`src/rtl/lcd_bus_receiver.sv`:
```
`timescale 1ns / 1ps
// 8080-style LCD write-bus receiver: synchronizes the panel bus, decodes
// CASET/PASET/RAMWR and emits RGB565 pixels with their panel coordinates.
//
// state    | meaning
// ST_IDLE  | no active command, data bytes ignored
// ST_CASET | collecting column window parameters
// ST_PASET | collecting page window parameters
// ST_RAMWR | streaming pixel bytes into the window

module lcd_bus_receiver #(
  parameter int WIDTH  = 320,
  parameter int HEIGHT = 240
) (
  input  logic        clk,
  input  logic        rst_n,
  input  logic        lcd_cs,
  input  logic        lcd_rs,
  input  logic        lcd_wr,
  input  logic [7:0]  lcd_d,
  output logic        cmd_valid,
  output logic [7:0]  cmd_byte,
  output logic        pix_valid,
  output logic [15:0] pix_x,
  output logic [15:0] pix_y,
  output logic [15:0] pix_data,
  output logic        frame_start
);

  localparam logic [1:0] ST_IDLE  = 2'd0;
  localparam logic [1:0] ST_CASET = 2'd1;
  localparam logic [1:0] ST_PASET = 2'd2;
  localparam logic [1:0] ST_RAMWR = 2'd3;

  localparam logic [15:0] EC_RST = 16'(WIDTH - 1);
  localparam logic [15:0] EP_RST = 16'(HEIGHT - 1);

  localparam logic [7:0] CMD_CASET = 8'h2A;
  localparam logic [7:0] CMD_PASET = 8'h2B;
  localparam logic [7:0] CMD_RAMWR = 8'h2C;
  localparam logic [7:0] CMD_RAMWC = 8'h3C;

  logic       cs_s1, cs_s2;
  logic       rs_s1, rs_s2;
  logic       wr_s1, wr_s2, wr_s3;
  logic [7:0] d_s1, d_s2;
  logic [1:0] sync_vld;
  logic       armed;
  logic       cap;

  logic [1:0]  state;
  logic [2:0]  param_cnt;
  logic [7:0]  param_b1, param_b2, param_b3;
  logic        phase;
  logic [7:0]  hi_byte;
  logic [15:0] sc, ec, sp, ep;
  logic [15:0] x, y;
  logic [15:0] next_x, next_y;

  always_ff @(posedge clk or negedge rst_n) begin
    if (!rst_n) begin
      cs_s1    <= 1'b1;
      cs_s2    <= 1'b1;
      rs_s1    <= 1'b0;
      rs_s2    <= 1'b0;
      wr_s1    <= 1'b0;
      wr_s2    <= 1'b0;
      wr_s3    <= 1'b0;
      d_s1     <= 8'h00;
      d_s2     <= 8'h00;
      sync_vld <= 2'b00;
      armed    <= 1'b0;
    end else begin
      cs_s1    <= lcd_cs;
      cs_s2    <= cs_s1;
      rs_s1    <= lcd_rs;
      rs_s2    <= rs_s1;
      wr_s1    <= lcd_wr;
      wr_s2    <= wr_s1;
      wr_s3    <= wr_s2;
      d_s1     <= lcd_d;
      d_s2     <= d_s1;
      sync_vld <= {sync_vld[0], 1'b1};
      // wr must be seen low once the pipeline holds real samples, so a
      // strobe already high at reset release is not mistaken for an edge
      armed    <= armed | (sync_vld[1] & ~wr_s2);
    end
  end

  assign cap = armed & wr_s2 & ~wr_s3 & ~cs_s2;

  always_comb begin
    next_x = x + 16'd1;
    next_y = y;
    if (x == ec) begin
      next_x = sc;
      next_y = (y == ep) ? sp : (y + 16'd1);
    end
  end

  always_ff @(posedge clk or negedge rst_n) begin
    if (!rst_n) begin
      state       <= ST_IDLE;
      param_cnt   <= 3'd0;
      param_b1    <= 8'h00;
      param_b2    <= 8'h00;
      param_b3    <= 8'h00;
      phase       <= 1'b0;
      hi_byte     <= 8'h00;
      sc          <= 16'h0000;
      ec          <= EC_RST;
      sp          <= 16'h0000;
      ep          <= EP_RST;
      x           <= 16'h0000;
      y           <= 16'h0000;
      cmd_valid   <= 1'b0;
      cmd_byte    <= 8'h00;
      pix_valid   <= 1'b0;
      pix_x       <= 16'h0000;
      pix_y       <= 16'h0000;
      pix_data    <= 16'h0000;
      frame_start <= 1'b0;
    end else begin
      cmd_valid   <= 1'b0;
      pix_valid   <= 1'b0;
      frame_start <= 1'b0;
      if (cap) begin
        if (!rs_s2) begin
          cmd_valid <= 1'b1;
          cmd_byte  <= d_s2;
          param_cnt <= 3'd0;
          phase     <= 1'b0;
          case (d_s2)
            CMD_CASET: state <= ST_CASET;
            CMD_PASET: state <= ST_PASET;
            CMD_RAMWR: begin
              state       <= ST_RAMWR;
              x           <= sc;
              y           <= sp;
              frame_start <= 1'b1;
            end
            CMD_RAMWC: state <= ST_RAMWR;
            default:   state <= ST_IDLE;
          endcase
        end else begin
          case (state)
            ST_CASET, ST_PASET: begin
              if (param_cnt != 3'd4) begin
                param_cnt <= param_cnt + 3'd1;
                case (param_cnt)
                  3'd0: param_b1 <= d_s2;
                  3'd1: param_b2 <= d_s2;
                  3'd2: param_b3 <= d_s2;
                  default: begin
                    if (state == ST_CASET) begin
                      sc <= {param_b1, param_b2};
                      ec <= {param_b3, d_s2};
                    end else begin
                      sp <= {param_b1, param_b2};
                      ep <= {param_b3, d_s2};
                    end
                  end
                endcase
              end
            end
            ST_RAMWR: begin
              if (!phase) begin
                hi_byte <= d_s2;
                phase   <= 1'b1;
              end else begin
                phase     <= 1'b0;
                pix_valid <= 1'b1;
                pix_x     <= x;
                pix_y     <= y;
                pix_data  <= {hi_byte, d_s2};
                x         <= next_x;
                y         <= next_y;
              end
            end
            default: ;
          endcase
        end
      end
    end
  end

endmodule
```
`config.mk`:
```
export PLATFORM = asap7
export DESIGN_NAME = lcd_bus_receiver
export DESIGN_NICKNAME = d
export VERILOG_FILES = /design/src/rtl/lcd_bus_receiver.sv
export SDC_FILE = /design/constraint.sdc
export NUM_CORES = 1
export LEC_CHECK = 0
export ABC_CLOCK_PERIOD_IN_PS = 1140
export BUFFER_PORTS_ARGS = -buffer_cell BUFx2_ASAP7_75t_R
export CORE_ASPECT_RATIO = 1.75
export CORE_MARGIN = 0.75
export CORE_UTILIZATION = 66
export CORNER = TC
export DETAILED_ROUTE_END_ITERATION = 8
export PLACE_DENSITY = 0.93
export SLEW_MARGIN = 25
export SYNTH_ARGS = -nofsm -noshare
export SYNTH_HDL_FRONTEND = slang
export SYNTH_SLANG_ARGS = --single-unit
```
`constraint.sdc`:
```
# times in ps, capacitances in fF
create_clock -name clk -period 1140 [get_ports clk]
set_input_delay 57 -clock clk [delete_from_list [all_inputs] [get_ports clk]]
set_output_delay 57 -clock clk [all_outputs]
set_load 2 [all_outputs]
```
==> results of run 1 <==
-- worst max-delay path, delay by kind of cell (launching register included) --
family          cells  cell delay (ps)
compound gates      1               32
buf+inv             3              104
flops               1               70
simple gates        3              199
-- Yosys cell counts (all sizes together) --
library cell | n | area, um2
TIEHI | 1 | 0.0437
DFFASRHQN | 219 | 83.0
AOI211 | 2 | 0.350
XNOR2 | 33 | 5.29
AND3 | 10 | 0.875
OA211 | 4 | 0.467
AND5 | 5 | 0.583
OR3 | 45 | 3.95
OR4 | 13 | 1.33
AOI221 | 1 | 0.204
AO22 | 4 | 0.525
NAND3 | 1 | 0.160
AND4 | 9 | 0.919
AO32 | 6 | 0.700
AOI22 | 18 | 2.62
XOR2 | 2 | 0.321
AOI21 | 51 | 5.95
AND2 | 52 | 4.55
NAND2 | 89 | 7.79
NOR2 | 19 | 1.66
AO21 | 48 | 4.21
INV | 107 | 4.68
NOR3 | 2 | 0.321
OR2 | 6 | 0.525
OR5 | 2 | 0.233
BUF | 58 | 4.45
OAI21 | 16 | 1.87
OA21 | 118 | 12.0
-- sequential cells by signal (all words and copies together) (netlist names), 2 cells and up --
| signal | cells |
|---|---|
| sc | 16 |
| param_cnt | 3 |
| x | 16 |
| pix_y | 16 |
| d_s2 | 8 |
| ec | 16 |
| y | 16 |
| sync_vld | 2 |
| param_b1 | 8 |
| cmd_byte | 8 |
| pix_data | 16 |
| param_b2 | 8 |
| hi_byte | 8 |
| sp | 16 |
| state | 2 |
| ep | 16 |
| d_s1 | 8 |
| pix_x | 16 |
| param_b3 | 8 |
-- cells in the final DEF, fill, tap and decap left out, types with 2 or more instances in the layout --
master | synthesis | routed
TIEHIx1 | 1 | 220
DFFASRHQNx1 | 219 | 219
BUFx2 | 55 | 120
OA21x2 | 118 | 118
INVx1 | 107 | 107
NAND2x1 | 89 | 89
AND2x2 | 52 | 52
AOI21x1 | 51 | 51
AO21x1 | 47 | 46
OR3x1 | 44 | 44
XNOR2x2 | 33 | 33
BUFx8 | 0 | 25
NOR2x1 | 19 | 19
AOI22x1 | 18 | 18
OAI21x1 | 16 | 16
OR4x1 | 13 | 13
AND3x1 | 10 | 10
AND4x1 | 9 | 9
AO32x1 | 6 | 6
OR2x2 | 6 | 6
AND5x1 | 5 | 5
OA211x2 | 4 | 4
AO22x1 | 4 | 4
BUFx3 | 0 | 4
BUFx4 | 0 | 3
XOR2x2 | 2 | 2
AO21x2 | 1 | 2
NOR3x1 | 2 | 2
OR5x1 | 2 | 2
AOI211x1 | 2 | 2
BUFx6f | 3 | 2
BUFx16f | 0 | 2
BUFx24 | 0 | 2
-- power breakdown --
| group | internal, mW | total [mW] | switching, mW |
|---|---|---|---|
| logic | 0.0934 | 0.191 | 0.0975 |
| registers | 0.220 | 0.267 | 0.0471 |
| clock network | 0.0877 | 0.162 | 0.0743 |
-- how the worst max path moves through the flow --
stage | start | to | slack [ps] | cells after the start
after floorplan | x[2] | x[14] | 747 | 8
after global placement | x[0] | y[13] | 636 | 7
after detailed placement | x[0] | y[14] | 627 | 7
after CTS | x[0] | y[14] | 626 | 7
after global routing | armed | pix_data[5] | 668 | 7
final | armed | pix_data[5] | 680 | 7
-- repair_timing --
action,CTS,global route
hold buffers,35,4
setup buffers,0,0
hold endpoints to repair,82,19
-- cell type report --
type | instances | area [um2]
Inverter | 107 | 4.68
Fill cell | 1029 | 48.9
Timing Repair Buffer | 119 | 10.1
Multi-Input combinational cell | 556 | 57.5
Clock buffer | 39 | 5.48
Tie cell | 220 | 9.62
Sequential cell | 219 | 83.0
Tap cell | 146 | 4.26
-- metal layers --
layer	vias to the layer above	track usage	share of wire
M6	0	0	0
M5	0	0.0294	0.025
M3	708	0.298	0.57
M4	73	0.0235	0.11
M2	5520	0.283	0.29
M7	-	0	0
M1	3492	-	-
-- cells by family (layout without fill, tap and decap cells) --
logic type             after synthesis  in the layout
AO/OA/AOI/OAI                      268            268
other                                1            220
AND/OR/NAND/NOR                    253            253
buffers and inverters              165            265
XOR/XNOR                            35             35
flip-flops                         219            219
==> flow_metrics.tcl, run 1 <==
set metrics [dict create \
    syn_inst 941 \
    arrival_ps 534 \
    min_from "lcd_d[1]" \
    clock_latency_ps 96 \
    rr_worst_depth 7 \
    worst_slack_ps 680 \
    synth.avg_cell_area_um2 0.159 \
    cts_buffer_depth 3 \
    crit_path_start_kind "register" \
    antenna_cells_inserted 0 \
    power_density_mw_per_mm2 3550 \
    setup_viol 0 \
    power_mw 0.620 \
    hp-class "primary input to register" \
    first_pass_iters 3 \
    grtUsageTotal 0.130 \
    r2r_slack_ps 680 \
    critPathMaxStageDelay_ps 105 \
    rows 73 \
    clk_pin_slew_ps 16 \
    grt_max_degree 117 \
    dpl_cell_area_um2 165 \
    ant_nets 0 \
    cp_max_fo 34 \
    timing.critical_path.required_ps 1215 \
    area_growth_pct 16.7 \
    min_path_cells 4 \
    wl_m4_um 317 \
    port_buffers 71 \
    final_core_util 0.781 \
    yosys.area_share.simple 0.153 \
    wl_m2_um 847 \
    grt_overflow 0 \
    pre_cts_ws_ps 627 \
    dp_hpwl_um 1970 \
    die_area_um2 276 \
    drive_gt1_frac 0.298 \
    num_vias 9793 \
    outcome "completed" \
    slew_viol_final 0 \
    dr_wl_m3_um 1660 \
    fin_nets 1259 \
    power.leakage_nw 127 \
    max_freq_ghz 2.18 \
    die_y_um 21.4 \
    vdd_drop_max_mv 1.31 \
    r2r_start "armed" \
    path_cells "OR4x1, OR4x1, NOR2x1, BUFx3, BUFx16f, BUFx16f, OA21x2" \
    io_pins 72 \
    fin_crit_sh 0.403 \
    max_cap_viol_count 0 \
    htreeDepth 1 \
    yosysWarnings 1 \
    wl_per_cell_um 2.06 \
    whs_endpoint "d_s1[1]" \
    drt-total-wl_um 2890 \
    coreArea_um2 224 \
    fin_worst_skew_ps 6.69 \
    yosysUniqueCellTypes 31 \
    grt_pass1_wl_um 4580 \
    tightest_slew_ps 188 \
    drtIter0Drc 222 \
    die_w_um 12.9 \
    cts-resized-gates 0 \
    finalHoldViolations 0 \
    rr_endpoint "pix_data[5]" \
    via_per_inst 6.97 \
    cts_made_buffers 23 \
    timing.hold.ws_ps 13.1 \
    final.min_clock_period_ps 460 \
    endpoint_kind "register" \
    setup_tns_ps 0 \
    synth_xor_xnor_area_share 0.0375 \
    finish.instance_area_um2 175 \
    root_buffer "BUFx4" \
    gp_congestion 0.586 \
    synth_seq_cells 219 \
    drc 0 \
    slew_headroom 0.414 \
    synth_area_um2 150 \
    synth_comb_area_leader "compound AO/OA/AOI/OAI gates" \
    rsz0062_at_grt "false" \
    cts_tree "built" \
    crit_path_top_delay_cell "OR4x1" \
    initial_utilization 0.669 \
    instances_no_fill 1406 \
    grt_pass1_vias 8743 \
    dp.cells 1324 \
    cts_num_sinks 219 \
    synth_fa_ha_area_frac 0 \
    synth_compound_area_frac 0.193 \
    critPathKind "register to register" \
    ys_seq_area_frac 0.555 \
]
Note: power is estimated with default switching activity, not from simulation.
==> inputs of run 2 (changes only) <==
--- a/config.mk
+++ b/config.mk
@@ -5,14 +5,14 @@
 export SDC_FILE = /design/constraint.sdc
 export NUM_CORES = 1
 export LEC_CHECK = 0
-export ABC_CLOCK_PERIOD_IN_PS = 1140
+export ABC_CLOCK_PERIOD_IN_PS = 400
 export BUFFER_PORTS_ARGS = -buffer_cell BUFx2_ASAP7_75t_R
 export CORE_ASPECT_RATIO = 1.75
 export CORE_MARGIN = 0.75
-export CORE_UTILIZATION = 66
+export CORE_UTILIZATION = 55
 export CORNER = TC
 export DETAILED_ROUTE_END_ITERATION = 8
-export PLACE_DENSITY = 0.93
+export PLACE_DENSITY = 0.83
 export SLEW_MARGIN = 25
 export SYNTH_ARGS = -nofsm -noshare
 export SYNTH_HDL_FRONTEND = slang
==> constraint.sdc (replaced) <==
# times in ps, capacitances in fF
create_clock -name clk -period 400 [get_ports clk]
set_input_delay 20 -clock clk [delete_from_list [all_inputs] [get_ports clk]]
set_output_delay 20 -clock clk [all_outputs]
set_load 2 [all_outputs]
==> run 2 against run 1 <==
  * Routed wire length is 3.1% higher
  * Fmax is 18% higher
  * Worst hold slack worse by 9.1 ps
  * Clock skew is 1.0 ps higher
  * Clock power grew to 2.7 times the previous value
  * Global-route usage is 1.7 points lower
  * Total power grew to 2.9 times the previous value
  * Worst setup slack worse by 670 ps
  * Die area is 18% higher
  * Sequential power grew to 2.8 times the previous value
  * Cell area is 1.6% higher
  * Count of clock-buffer cells in the layout is 23 lower
  * Critical endpoint is now x[14]
  * Highest routed layer unchanged
==> flow_metrics.tcl, run 2 (synthesis gave the netlist of run 1 again) <==
set metrics [dict create \
    outcome "completed" \
    tightest_slew_ps 152 \
    r2r_start "x[2]" \
    first_pass_iters 4 \
    fin_worst_skew_ps 7.70 \
    die_w_um 14.0 \
    fin_nets 1293 \
    grt_overflow 0 \
    rows 80 \
    die_y_um 23.3 \
    dpl_cell_area_um2 169 \
    regArea_um2 83.0 \
    drive_gt1_frac 0.312 \
    max_freq_ghz 2.57 \
    layout_common_cells "TIEHIx1, DFFASRHQNx1, BUFx2, OA21x2, INVx1" \
    finish.instance_area_um2 177 \
    slew_viol_final 0 \
    fill_cells 1339 \
    setup_viol 0 \
    slew_headroom 0.526 \
    endpoint_kind "register" \
    drt-total-wl_um 2980 \
    timing.critical_path.required_ps 459 \
    grt_pass1_wl_um 4700 \
    io_pins 72 \
    final_common_cell "TIEHIx1" \
    arrival_ps 447 \
    clk_pin_slew_ps 19 \
    area_growth_pct 18.6 \
    setup_tns_ps 0 \
    num_vias 9671 \
    cts_tree "built" \
    vdd_drop_max_mv 3.77 \
    die_area_um2 326 \
    cts_num_sinks 219 \
    pre_cts_ws_ps 12.7 \
    cp_max_fo 6 \
    timing.hold.ws_ps 4.03 \
    dp.cells 1373 \
    instances_no_fill 1446 \
    power_density_mw_per_mm2 9970 \
    multiInputGateArea_um2 57.4 \
    worst_slack_ps 11.3 \
    drc 0 \
    rsz0062_at_grt "false" \
    ant_nets 0 \
    finalHoldViolations 0 \
    antenna_cells_inserted 0 \
    drtIter0Drc 158 \
    port_buffers 71 \
    cts_made_buffers 12 \
    hp-class "primary input to asynchronous set/reset pin" \
    grt_pass1_vias 8860 \
    root_buffer "BUFx8" \
    cts_buffer_depth 3 \
    grtUsageTotal 0.113 \
    via_per_inst 6.69 \
    initial_utilization 0.558 \
    gp_congestion 0.576 \
    critPathKind "register to register" \
    crit_path_start_kind "register" \
    startpoint "x[2]" \
    coreArea_um2 268 \
    grt_max_degree 58 \
    power.leakage_nw 132 \
    dp_hpwl_um 2130 \
    clock_latency_ps 81 \
    max_cap_viol_count 0 \
    final.min_clock_period_ps 389 \
    fin_crit_sh 0.972 \
    htreeDepth 1 \
    wl_per_cell_um 2.06 \
]
run 2: changes by cell type in the layout (fill, tap and decap cells not counted):
cell / delta
BUFx3: +29
BUFx8: -21
BUFx6f: +9
BUFx16f: +8
BUFx4: -3
INVx4: +3
BUFx12f: +2
BUFx24: -2
AO21x1: +1
AO21x2: -1
INVx3: +1
run 2: repair_timing:
item | CTS | global route
hold buffers | 48 | 0
resized for setup | 0 | 0
setup endpoints to repair | 0 | 1
setup buffers | 0 | 3
endpoints found under the hold margin | 67 | 0
run 2: final timing paths:
kind | end | slack [ps] | depth (start not counted)
max | x[14] | 11 | 7
max reg2reg | x[14] | 11 | 7
max in group asynchronous | ec[0] | 279 | 7
min in group clk | d_s1[1] | 8 | 5
min | param_b3[1] | 4 | 5
min reg2reg | d_s2[2] | 45 | 1
run 2: layout make-up:
class                           count  area share
Tap cell                          160      0.0263
Clock buffer                       16      0.0228
Inverter                          107      0.0264
Clock inverter                      4     0.00189
Timing Repair Buffer              164      0.0767
Sequential cell                   219       0.468
Multi-Input combinational cell    556       0.324
Tie cell                          220      0.0542
run 2: metrics by stage:
step | power [mW] | utilization
2_1_floorplan | 1.22 | -
3_3_place_gp | 1.32 | 0.629
3_5_place_dp | 1.33 | 0.629
4_1_cts | 1.76 | 0.658
5_1_grt | 1.82 | 0.661
6_report | 1.77 | 0.661
run 2: per-layer routing:
layer / GRT usage / wire length [um] / share of wire / up-vias
M6: 0 / 0 / 0 / 0
M4: 0.0161 / 260 / 0.087 / 55
M7: 0 / 0 / 0 / -
M1: - / - / - / 3552
M3: 0.269 / 1740 / 0.58 / 578
M5: 0.0224 / 67 / 0.022 / 0
M2: 0.241 / 916 / 0.31 / 5486
run 2: worst max-delay path: stages (launching register included):
cell and delay (ps):
DFFASRHQNx1 81, OR4x1 49, OR4x1 44, OR4x1 48, OR3x2 48, OR4x1 43, XOR2x2 35, AO21x2 19
run 2: power breakdown:
| part | switching [mW] | internal, mW | leakage [nW] | total (mW) |
|---|---|---|---|---|
| combinational | 0.298 | 0.290 | 92.3 | 0.588 |
| sequential | 0.124 | 0.625 | 33.4 | 0.749 |
| clock | 0.216 | 0.216 | 6.59 | 0.432 |
| total | 0.638 | 1.13 | 132 | 1.77 |
==> inputs of run 3 (changes only) <==
--- a/config.mk
+++ b/config.mk
@@ -5,14 +5,15 @@
 export SDC_FILE = /design/constraint.sdc
 export NUM_CORES = 1
 export LEC_CHECK = 0
+export ABC_AREA = 1
 export ABC_CLOCK_PERIOD_IN_PS = 400
 export BUFFER_PORTS_ARGS = -buffer_cell BUFx2_ASAP7_75t_R
 export CORE_ASPECT_RATIO = 1.75
 export CORE_MARGIN = 0.75
-export CORE_UTILIZATION = 55
+export CORE_UTILIZATION = 56
 export CORNER = TC
 export DETAILED_ROUTE_END_ITERATION = 8
-export PLACE_DENSITY = 0.83
+export PLACE_DENSITY = 0.84
 export SLEW_MARGIN = 25
 export SYNTH_ARGS = -nofsm -noshare
 export SYNTH_HDL_FRONTEND = slang
==> run 3 against run 2 <==
  * Sequential share of layout area is 3.7 points lower
  * Core utilization is 0.84 points lower
  * Cell area grew 8.6%
==> flow_metrics.tcl, run 3 <==
set metrics [dict create \
    clk_pin_slew_ps 18 \
    postCtsSetupBuffers 0 \
    yosysWarnings 1 \
    synth.avg_cell_area_um2 0.147 \
    finish.instance_area_um2 193 \
    drt-total-wl_um 3050 \
    die_area_um2 354 \
    fin_nets 1473 \
    wl_m4_um 232 \
    gp_congestion 0.558 \
    synth.most_common_cell "DFFASRHQNx1" \
    critPathTopFamily "buffers and inverters" \
    dpl_cell_area_um2 184 \
    drive_gt1_frac 0.211 \
    dr_wl_m3_um 1790 \
    wl_per_cell_um 1.87 \
    timing.critical_path.required_ps 463 \
    yosysTopAreaCell "DFFASRHQNx1" \
    rows 84 \
    root_buffer "BUFx8" \
    rr_worst_depth 6 \
    power.leakage_nw 145 \
    htreeDepth 1 \
    wl_m2_um 979 \
    port_buffers 71 \
    regArea_um2 83.0 \
    synth_common_cells "DFFASRHQNx1, NOR2x1, INVx1" \
    tightest_slew_ps 183 \
    r2r_slack_ps 58 \
    num_vias 10200 \
    synth_top_area_frac 0.498 \
    crit_path_top_delay_cell "DFFASRHQNx1" \
    ant_nets 0 \
    die_w_um 14.5 \
    grt_max_degree 76 \
    grtUsageTotal 0.108 \
    finalHoldViolations 0 \
    io_pins 72 \
    hp-class "primary input to asynchronous set/reset pin" \
    critPathKind "register to register" \
    setup_viol 0 \
    synth_seq_cells 219 \
    outcome "completed" \
    grt_overflow 0 \
    power_density_mw_per_mm2 8340 \
    antenna_cells_inserted 0 \
    timing.hold.ws_ps 5.01 \
    synth_area_um2 167 \
    syn_inst 1137 \
    yosysUniqueCellTypes 31 \
    fin_crit_sh 0.854 \
    area_growth_pct 15.6 \
    dp_hpwl_um 2210 \
    drtIter0Drc 204 \
    ys.flop_type "DFFASRHQNx1" \
    slew_viol_final 0 \
    path_cells "BUFx3, AO21x1, OR3x1, BUFx6f, NAND2x1, OA21x2" \
    fill_cells 1480 \
    slew_headroom 0.427 \
    clock_latency_ps 80 \
    layout_common_cells "TIEHIx1, DFFASRHQNx1, NOR2x1, INVx1, NAND2x1" \
    rsz0062_at_grt "false" \
    cts_tree "built" \
    die_y_um 24.3 \
    via_per_inst 6.25 \
    final.min_clock_period_ps 342 \
    cts_num_sinks 219 \
    synth_area_leaders "DFFASRHQNx1, NOR2x1, NAND2x1" \
    max_cap_viol_count 0 \
    final_common_cell "TIEHIx1" \
    fin_worst_skew_ps 7.85 \
    synthArstFlopShare 1.00 \
    multiInputGateArea_um2 72.1 \
    hold_buffers 49 \
    initial_utilization 0.565 \
    coreArea_um2 295 \
    cp_max_fo 64 \
    vdd_drop_max_mv 4.18 \
    ys_seq_area_frac 0.498 \
    endpoint_kind "register" \
    drc 0 \
    cts_buffer_depth 3 \
    setup_tns_ps 0 \
    arrival_ps 405 \
    max_freq_ghz 2.93 \
    cts_made_buffers 12 \
    first_pass_iters 4 \
    critPathMaxStageDelay_ps 83 \
    grt_pass1_vias 9577 \
    path_depth 6 \
    grt_pass1_wl_um 4900 \
    crit_path_start_kind "register" \
    path_buf_inv 2 \
]
run 3: power breakdown:
group / total, mW / leakage [nW] / switching, mW / internal (mW)
registers: 0.584 / 32.6 / 0.0737 / 0.510
clock network: 0.454 / 7.16 / 0.219 / 0.234
logic: 0.569 / 105 / 0.328 / 0.240
run 3: worst register-to-register path: cells and delay by family, from the launching register on:
family	cells	stage delay (ps)
flops	1	83
buf+inv	2	88
compound gates	2	66
simple gates	2	90
run 3: stage by stage:
step                      instances  power, mW  setup slack, ps  utilization
final                          1634       1.61             58.3        0.653
after global routing           1634       1.66             51.2        0.653
after CTS                      1634       1.61             61.2        0.653
after detailed placement       1565       1.15             68.0        0.625
after global placement         1565       1.14             71.6        0.625
after floorplan                1356       1.07              110            -
run 3: final timing paths:
check                            startpoint           to
worst min-delay path                  rst_n        armed
worst max-delay path                  rs_s2        ec[5]
worst min register to register  sync_vld[0]  sync_vld[1]
min in group clk                     lcd_cs        cs_s1
max in group asynchronous             rst_n        cs_s1
worst max register to register        rs_s2        ec[5]
run 3: logic make-up (layout without fill, tap and decap cells):
kind of cell | Yosys count | after routing | share of synthesized area
compound gates | 252 | 252 | 0.151
xor+xnor | 81 | 81 | 0.0783
simple gates | 372 | 372 | 0.203
flops | 219 | 219 | 0.498
buf+inv | 212 | 322 | 0.0695
other cells | 1 | 220 | 0.000262
run 3: area by class of cell:
cell class / instances / area share
inverter: 161 / 0.0368
sequential: 219 / 0.431
clock buffer: 16 / 0.0225
clock inverter: 4 / 0.00182
timing repair buffer: 141 / 0.0588
tap: 168 / 0.0254
tie: 220 / 0.0499
multi-input combinational: 705 / 0.374
run 3: layer usage:
layer,up-vias,global-route usage,share of wire
M1,3916,-,-
M6,0,0,0
M7,-,0,0
M3,488,0.263,0.59
M4,37,0.0163,0.076
M5,0,0.0153,0.016
M2,5776,0.222,0.32
